$ cat src/rtl/wn_pdcchrx_pkg.sv
// Shared types, DMRS code points and fixed-point helpers for the PDCCH RX DMRS path.
package wn_pdcchrx_pkg;

  localparam logic [1:0] DMRS_PP = 2'b00;
  localparam logic [1:0] DMRS_NP = 2'b01;
  localparam logic [1:0] DMRS_PN = 2'b10;
  localparam logic [1:0] DMRS_NN = 2'b11;

  typedef enum logic {
    ST_ACC   = 1'b0,
    ST_DRAIN = 1'b1
  } state_e;

  function automatic int acc_w(int iw, int ngrp);
    return iw + 1 + $clog2(ngrp);
  endfunction

  function automatic longint sat(longint x, int w);
    longint hi;
    longint lo;
    hi = (longint'(1) <<< (w - 1)) - longint'(1);
    lo = -hi - longint'(1);
    if (x > hi) return hi;
    if (x < lo) return lo;
    return x;
  endfunction

  // Round half up, then arithmetic shift.
  function automatic longint rnd_shr(longint x, int sh);
    if (sh == 0) return x;
    return (x + (longint'(1) <<< (sh - 1))) >>> sh;
  endfunction

endpackage

$ cat src/rtl/wn_pdcchrx_dmrs_prb_combiner_if.sv
// AXI-stream style bundle: data, valid, last, ready.
interface wn_pdcchrx_dmrs_prb_combiner_if #(
  parameter int W = 8
) ();
  logic [W-1:0] tdata;
  logic         tvalid;
  logic         tlast;
  logic         tready;

  modport master (
    output tdata, tvalid, tlast,
    input  tready
  );

  modport slave (
    input  tdata, tvalid, tlast,
    output tready
  );
endinterface

$ cat src/rtl/wn_pdcchrx_qpsk_derot.sv
// Per-antenna conjugate multiply by a QPSK DMRS symbol, IW -> IW+1 bits.
module wn_pdcchrx_qpsk_derot
  import wn_pdcchrx_pkg::*;
#(
  parameter int IW = 16
) (
  input  logic signed [IW-1:0] a_i,
  input  logic signed [IW-1:0] b_i,
  input  logic [1:0]           code_i,
  output logic signed [IW:0]   i_o,
  output logic signed [IW:0]   q_o
);
  localparam int PW = IW + 1;
  localparam int XW = IW + 2;

  logic signed [XW-1:0] a;
  logic signed [XW-1:0] b;
  logic signed [XW-1:0] pi;
  logic signed [XW-1:0] pq;

  assign a = XW'(a_i);
  assign b = XW'(b_i);

  always_comb begin
    pi = '0;
    pq = '0;
    unique case (1'b1)
      (code_i == DMRS_PP): begin
        pi = a + b;
        pq = b - a;
      end
      (code_i == DMRS_NP): begin
        pi = b - a;
        pq = -a - b;
      end
      (code_i == DMRS_PN): begin
        pi = a - b;
        pq = a + b;
      end
      (code_i == DMRS_NN): begin
        pi = -a - b;
        pq = a - b;
      end
      default: ;
    endcase
  end

  // -(-FS)-(-FS) is the one case that needs clipping back to IW+1.
  assign i_o = PW'(sat(longint'(pi), PW));
  assign q_o = PW'(sat(longint'(pq), PW));

endmodule

$ cat src/rtl/wn_pdcchrx_dmrs_prb_combiner.sv
// PDCCH DMRS modulation removal with optional per-PRB coherent combining.
// Joins the DMRS code and RX sample streams; single registered output stage.
module wn_pdcchrx_dmrs_prb_combiner
  import wn_pdcchrx_pkg::*;
#(
  parameter int nRX       = 2,
  parameter int IW        = 16,
  parameter int OW        = 16,
  parameter int NGRP      = 3,
  parameter int ACC_SHIFT = 2
) (
  input  logic clock,
  input  logic reset,
  input  logic mode,
  input  logic err_clr,
  wn_pdcchrx_dmrs_prb_combiner_if.slave  dmrs_in,
  wn_pdcchrx_dmrs_prb_combiner_if.slave  data_in,
  wn_pdcchrx_dmrs_prb_combiner_if.master estm_out,
  output logic short_grp_err
);
  localparam int PW = IW + 1;
  localparam int AW = acc_w(IW, NGRP);
  localparam int CW = (NGRP > 1) ? $clog2(NGRP) : 1;
  localparam int NC = 2 * nRX;
  localparam int DW = NC * OW;
  localparam logic [CW-1:0] LAST_CNT = CW'(NGRP - 1);

  state_e               st_q, st_d;
  logic [CW-1:0]        cnt_q, cnt_d;
  logic signed [AW-1:0] acc_q  [NC];
  logic signed [AW-1:0] acc_d  [NC];
  logic signed [AW-1:0] acc_nx [NC];
  logic signed [PW-1:0] prod   [NC];
  logic                 mode_q, mode_d;
  logic [DW-1:0]        od_q, od_d, res;
  logic                 ov_q, ov_d;
  logic                 ol_q, ol_d;
  logic                 err_q, err_d;
  logic                 mode_eff, last_re, done;
  logic                 both_v, can_take, take;
  logic                 unused_w;

  for (genvar k = 0; k < nRX; k++) begin : g_derot
    wn_pdcchrx_qpsk_derot #(.IW(IW)) u_derot (
      .a_i    (data_in.tdata[2*k*IW +: IW]),
      .b_i    (data_in.tdata[(2*k+1)*IW +: IW]),
      .code_i (dmrs_in.tdata[1:0]),
      .i_o    (prod[2*k]),
      .q_o    (prod[2*k+1])
    );
  end

  // Mode is latched on the first RE of a group only.
  always_comb begin
    mode_eff = (cnt_q == '0) ? mode : mode_q;
    last_re  = (cnt_q == LAST_CNT);
    done     = !mode_eff || last_re || data_in.tlast;
    both_v   = data_in.tvalid && dmrs_in.tvalid;
  end

  always_comb begin
    res = '0;
    for (int c = 0; c < NC; c++) begin
      acc_nx[c] = acc_q[c] + AW'(prod[c]);
      if (mode_eff)
        res[c*OW +: OW] =
          OW'(sat(rnd_shr(longint'(acc_nx[c]), ACC_SHIFT), OW));
      else
        res[c*OW +: OW] =
          OW'(sat(longint'(prod[c]) >>> 1, OW));
    end
  end

  always_ff @(posedge clock) begin
    if (reset) st_q <= ST_ACC;
    else       st_q <= st_d;
  end

  always_comb begin
    st_d = st_q;
    unique case (st_q)
      ST_ACC:
        if (both_v && done && ov_q && !estm_out.tready)
          st_d = ST_DRAIN;
      ST_DRAIN:
        if (estm_out.tready)
          st_d = ST_ACC;
      default: st_d = ST_ACC;
    endcase
  end

  always_comb begin
    can_take = (st_q == ST_ACC) &&
               (!done || !ov_q || estm_out.tready);
    take     = both_v && can_take;
  end

  always_comb begin
    cnt_d  = cnt_q;
    mode_d = mode_q;
    od_d   = od_q;
    ov_d   = ov_q && !estm_out.tready;
    ol_d   = ol_q;
    err_d  = err_q && !err_clr;
    for (int c = 0; c < NC; c++) acc_d[c] = acc_q[c];
    if (take) begin
      mode_d = mode_eff;
      if (done) begin
        cnt_d = '0;
        for (int c = 0; c < NC; c++) acc_d[c] = '0;
        od_d  = res;
        ov_d  = 1'b1;
        ol_d  = data_in.tlast;
        if (mode_eff && data_in.tlast && !last_re)
          err_d = 1'b1;
      end else begin
        cnt_d = cnt_q + CW'(1);
        for (int c = 0; c < NC; c++) acc_d[c] = acc_nx[c];
      end
    end
  end

  always_ff @(posedge clock) begin
    if (reset) begin
      cnt_q  <= '0;
      mode_q <= 1'b0;
      od_q   <= '0;
      ov_q   <= 1'b0;
      ol_q   <= 1'b0;
      err_q  <= 1'b0;
      for (int c = 0; c < NC; c++) acc_q[c] <= '0;
    end else begin
      cnt_q  <= cnt_d;
      mode_q <= mode_d;
      od_q   <= od_d;
      ov_q   <= ov_d;
      ol_q   <= ol_d;
      err_q  <= err_d;
      for (int c = 0; c < NC; c++) acc_q[c] <= acc_d[c];
    end
  end

  assign data_in.tready  = can_take;
  assign dmrs_in.tready  = can_take;
  assign estm_out.tdata  = od_q;
  assign estm_out.tvalid = ov_q;
  assign estm_out.tlast  = ol_q;
  assign short_grp_err   = err_q;
  assign unused_w        = ^{dmrs_in.tdata[7:2], dmrs_in.tlast};

endmodule

$ cat src/flat_wrapper.sv
// flat-port wrapper written by rule: the top's interface ports become plain ports
module wn_pdcchrx_dmrs_prb_combiner_flat import wn_pdcchrx_pkg::*;
#(
  parameter int nRX       = 2,
  parameter int IW        = 16,
  parameter int OW        = 16,
  parameter int NGRP      = 3,
  parameter int ACC_SHIFT = 2
)
  (clock, reset, mode, err_clr, short_grp_err, dmrs_in_tdata, dmrs_in_tvalid, dmrs_in_tlast, dmrs_in_tready, data_in_tdata, data_in_tvalid, data_in_tlast, data_in_tready, estm_out_tdata, estm_out_tvalid, estm_out_tlast, estm_out_tready);
  wn_pdcchrx_dmrs_prb_combiner_if #(.W(8)) dmrs_in_i ();
  wn_pdcchrx_dmrs_prb_combiner_if #(.W(64)) data_in_i ();
  wn_pdcchrx_dmrs_prb_combiner_if #(.W(64)) estm_out_i ();
  input  logic clock;
  input  logic reset;
  input  logic mode;
  input  logic err_clr;
  output logic short_grp_err;
  input wire logic [$bits(dmrs_in_i.tdata)-1:0] dmrs_in_tdata;
  input wire logic [$bits(dmrs_in_i.tvalid)-1:0] dmrs_in_tvalid;
  input wire logic [$bits(dmrs_in_i.tlast)-1:0] dmrs_in_tlast;
  output wire logic [$bits(dmrs_in_i.tready)-1:0] dmrs_in_tready;
  input wire logic [$bits(data_in_i.tdata)-1:0] data_in_tdata;
  input wire logic [$bits(data_in_i.tvalid)-1:0] data_in_tvalid;
  input wire logic [$bits(data_in_i.tlast)-1:0] data_in_tlast;
  output wire logic [$bits(data_in_i.tready)-1:0] data_in_tready;
  output wire logic [$bits(estm_out_i.tdata)-1:0] estm_out_tdata;
  output wire logic [$bits(estm_out_i.tvalid)-1:0] estm_out_tvalid;
  output wire logic [$bits(estm_out_i.tlast)-1:0] estm_out_tlast;
  input wire logic [$bits(estm_out_i.tready)-1:0] estm_out_tready;
  assign dmrs_in_i.tdata = dmrs_in_tdata;
  assign dmrs_in_i.tvalid = dmrs_in_tvalid;
  assign dmrs_in_i.tlast = dmrs_in_tlast;
  assign dmrs_in_tready = dmrs_in_i.tready;
  assign data_in_i.tdata = data_in_tdata;
  assign data_in_i.tvalid = data_in_tvalid;
  assign data_in_i.tlast = data_in_tlast;
  assign data_in_tready = data_in_i.tready;
  assign estm_out_tdata = estm_out_i.tdata;
  assign estm_out_tvalid = estm_out_i.tvalid;
  assign estm_out_tlast = estm_out_i.tlast;
  assign estm_out_i.tready = estm_out_tready;
  wn_pdcchrx_dmrs_prb_combiner #(.nRX(nRX), .IW(IW), .OW(OW), .NGRP(NGRP), .ACC_SHIFT(ACC_SHIFT)) u_core (.clock(clock), .reset(reset), .mode(mode), .err_clr(err_clr), .dmrs_in(dmrs_in_i), .data_in(data_in_i), .estm_out(estm_out_i), .short_grp_err(short_grp_err));
endmodule
$ cat config.mk
export PLATFORM = ihp-sg13g2
export DESIGN_NAME = wn_pdcchrx_dmrs_prb_combiner_flat
export DESIGN_NICKNAME = d
export VERILOG_FILES = /design/src/rtl/wn_pdcchrx_pkg.sv /design/src/rtl/wn_pdcchrx_dmrs_prb_combiner_if.sv /design/src/rtl/wn_pdcchrx_qpsk_derot.sv /design/src/rtl/wn_pdcchrx_dmrs_prb_combiner.sv /design/src/flat_wrapper.sv
export SDC_FILE = /design/constraint.sdc
export NUM_CORES = 1
export LEC_CHECK = 0
export BUFFER_PORTS_ARGS = -buffer_cell sg13g2_buf_4
export CAP_MARGIN = 40
export CORE_MARGIN = 18
export CORE_UTILIZATION = 58
export DETAILED_ROUTE_END_ITERATION = 7
export GPL_TIMING_DRIVEN = 1
export PLACE_DENSITY = 0.84
export SETUP_SLACK_MARGIN = 0.3
export SLEW_MARGIN = 40
export SYNTH_ARGS = -nofsm -noshare
export SYNTH_HDL_FRONTEND = slang
export SYNTH_SLANG_ARGS = --single-unit
$ cat constraint.sdc
create_clock -name clock -period 10.3 [get_ports clock]
set_input_delay 2.06 -clock clock [delete_from_list [all_inputs] [get_ports clock]]
set_output_delay 2.06 -clock clock [all_outputs]
set_load 0.005 [all_outputs]
==> results_dict.tcl <==
set metrics [dict create \
    status "complete, but fails checks" \
    violations "max-fanout violations" \
    synth_seq_cells 147 \
    grt_overflow_total 0 \
    setup.worst_path.class "input pin to flop" \
    hold_path_class "flop to flop" \
    p_per_area_nw_per_um2 57.3 \
    fin_worst_skew_ns 0.0133 \
    fin_tns_setup_ns 0 \
    rr_worst_depth 20 \
    cts_root_buf "buf_16" \
    drtPass1Iterations 6 \
    power_frac_clock_pct 34.5 \
    taps 0 \
    internal_power_uw 1870 \
    finalSetupViolations 0 \
    die_y_um 322 \
    worstSetupEndpointType "flop" \
    cp_data_required_time_ns 10.46 \
    antenna_left 0 \
    cts_tree "built" \
    antenna_found_initial 0 \
    hold_viol 0 \
    finalCriticalPeriod_ns 7.21 \
    finalMaxSlewViolations 0 \
    post-place-cells 4074 \
    synthTopCellsByCount "nor2_1 (433), o21ai_1 (372), buf_1 (368)" \
    netSwitchingFraction_pct 32.6 \
    dieWidth_um 322 \
    hold_buffers 0 \
    port_buffers 142 \
    p_seq_share_pct 30.0 \
    core_area_um2 81000 \
    yosys-top-cells-area "dfrbpq_1 (15%), o21ai_1 (7.1%), nor2_1 (6.6%), a21oi_1 (6.4%), xnor2_1 (6.3%)" \
    regToRegStartpoint "u_core.acc_q[3][0]" \
    p_comb_share_pct 35.4 \
    synthToLayoutAreaGrowth_pct 2.22 \
    cts_buffers 49 \
    yosys_warnings 1 \
    crit_path_end "u_core.estm_out.tdata[33]" \
    clockBufferDepth 3 \
    yosysSeqAreaShare_pct 15.2 \
    path_clk_slew_ns 0.02 \
    cpPeakStageDelay_ns 0.51 \
    synth_top_area_share_pct 15.2 \
    grt_max_degree 17 \
    rsz0062_at_grt "false" \
    wl_metal3_um 48700 \
    final.period_utilization_pct 70.0 \
    nets 4206 \
    worstPathCellList "buf_4 -> buf_1 -> xor2_1 -> o21ai_1 -> or2_1 -> a21oi_1 -> a221oi_1 -> nor3_2 -> nor3_1 -> a221oi_1 -> or2_1 -> a21oi_1 -> o21ai_1 -> nand4_1 -> a21o_1 -> o21ai_1 -> nor4_1 -> nor4_2 -> xor2_1 -> buf_1 -> nand3_1 -> o21ai_1 -> o21ai_1" \
    drt_wl_total_um 119000 \
    wl_metal4_um 14600 \
    leakage_uw 2.28 \
    slowest_stage "a221oi_1" \
    drc 0 \
    synth_area_per_cell_um2 11.4 \
    fanout_violations 1 \
    insertion_delay_ns 0.30 \
    wl_metal2_um 54800 \
    io_pins 150 \
    cts_repair_resize_count 0 \
    slew_headroom_pct 69.4 \
    cts_num_sinks 147 \
    diodes 0 \
    clock.fmax_mhz 139 \
    worst_slew_pin_slew_ns 0.768 \
    viasPerCell 7.34 \
    grt_util_all_layers_pct 14.5 \
    grt_pass1_vias 26963 \
    dieArea_um2 104000 \
    hpwl_um 94700 \
    grt_pass1_wl_um 182000 \
    rows 75 \
    synth.most_common_cell "nor2_1" \
    gp_congestion 0.567 \
    start_util_pct 58.6 \
    vias 30350 \
    peakVddDrop_mv 3.34 \
    r2r_slack_ns 5.96 \
    power_switching_uw 907 \
    instances_no_fill 4136 \
    yosys.area.top_type "dfrbpq_1" \
    maxCapViolCount 0 \
    drt_first_iter_violations 2623 \
    crit_arrival_ns 7.37 \
    synth_ff_type "dfrbpq_1" \
    cpMostUsedCell "o21ai_1" \
    htreeDepth 5 \
    post_drt_wl_per_cell_um 28.7 \
    cp-startpoint "data_in_tdata[51]" \
    setup.worst_path.start_class "input pin" \
    cts_setup_buffers 0 \
    drive_above_1_share_pct 5.61 \
    rr_endpoint "u_core.estm_out.tdata[54]" \
    cp_max_fo 8 \
    ys_types 41 \
    syn_area_um2 47400 \
    syn_inst 4173 \
]
kinds of logic after synthesis:
| logic type | Yosys count | share of synthesized area, % |
|---|---|---|
| flops | 147 | 15.2 |
| compound gates | 1148 | 25.5 |
| mux | 64 | 2.96 |
| xor+xnor | 262 | 8.02 |
| buf+inv | 800 | 15.0 |
| simple gates | 1751 | 33.3 |
| other cells | 1 | 0.0153 |
stage by stage:
stage	setup WS, ns	instance area, µm²	total power (µW)	util [%]	hold slack [ns]
floorplan	4.63	48500	1630	-	0.268
global placement	3.19	46200	1770	57.0	0.275
detailed placement	3.13	46200	1790	57.0	0.283
CTS	3.26	48500	2750	59.9	0.288
global route	2.73	48500	2900	59.9	0.304
finish	3.09	48500	2780	59.9	0.285
worst min-delay path by stage:
stage,start,endpoint,slack [ns],cells past startpoint
2_1_floorplan,u_core.estm_out.tdata[35],u_core.estm_out.tdata[35],0.27,2
3_3_place_gp,u_core.estm_out.tdata[35],u_core.estm_out.tdata[35],0.27,2
6_report,u_core.estm_out.tdata[32],u_core.estm_out.tdata[32],0.28,2
5_1_grt,u_core.estm_out.tdata[32],u_core.estm_out.tdata[32],0.30,2
4_1_cts,u_core.estm_out.tdata[32],u_core.estm_out.tdata[32],0.29,2
3_5_place_dp,u_core.estm_out.tdata[32],u_core.estm_out.tdata[32],0.28,2
power groups by stage:
stage / sequential, µW / combinational [µW] / clock [µW]
after floorplan: 828 / 807 / 0
after CTS: 835 / 957 / 958
after global routing: 838 / 1070 / 988
after global placement: 840 / 926 / 0
final: 835 / 985 / 959
after detailed placement: 840 / 946 / 0
critical path: cells and delay by family:
| kind | cells | cell delay, ns |
|---|---|---|
| and+or+nand+nor | 8 | 1.75 |
| buffers and inverters | 3 | 0.45 |
| xor gates and xnor gates | 2 | 0.54 |
| AOI/OAI and AO/OA | 10 | 2.55 |
sequential cells by signal, indices dropped and copies added, names as in the netlist:
signal and flops:
u_core.acc_q 76, u_core.estm_out.tlast 1, u_core.short_grp_err 1, u_core.estm_out.tdata 64, u_core.estm_out.tvalid 1, u_core.st_q 1
u_core.cnt_q 2, u_core.mode_q 1
layer usage:
metal   share of wire [%]  track usage (%)  vias to the layer above
Metal3                 41             21.2                     2156
Metal2                 46             36.6                    13901
Metal5               0.54            0.126                        -
Metal4                 12             2.01                       48
Metal1                  -                -                    14245
layout make-up:
type	instances	area, µm²
timing repair buffer	416	4050
clock buffer	49	2220
multi-input combinational	3225	33100
tie	147	1070
inverter	139	762
sequential	147	7200
clock inverter	13	70.8
fill	4488	32500
cells in the final DEF, fill, tap and decap left out, types with 26 or more instances in the layout:
cell,instances
a21o_1,143
or4_1,34
a22oi_1,130
nor3_1,151
xnor2_1,207
buf_16,49
nand3_1,130
nor4_1,60
or3_1,45
mux2_1,50
tiehi,147
and3_1,53
inv_1,149
nand2_1,315
buf_4,142
o21ai_1,372
and2_1,143
or2_1,73
xor2_1,55
nor2_1,433
buf_1,274
nand4_1,71
and4_1,26
nand3b_1,35
nor2b_1,67
nand2b_1,83
a221oi_1,163
a21oi_1,336
dfrbpq_1,147
(Power assumes the default switching activity.)
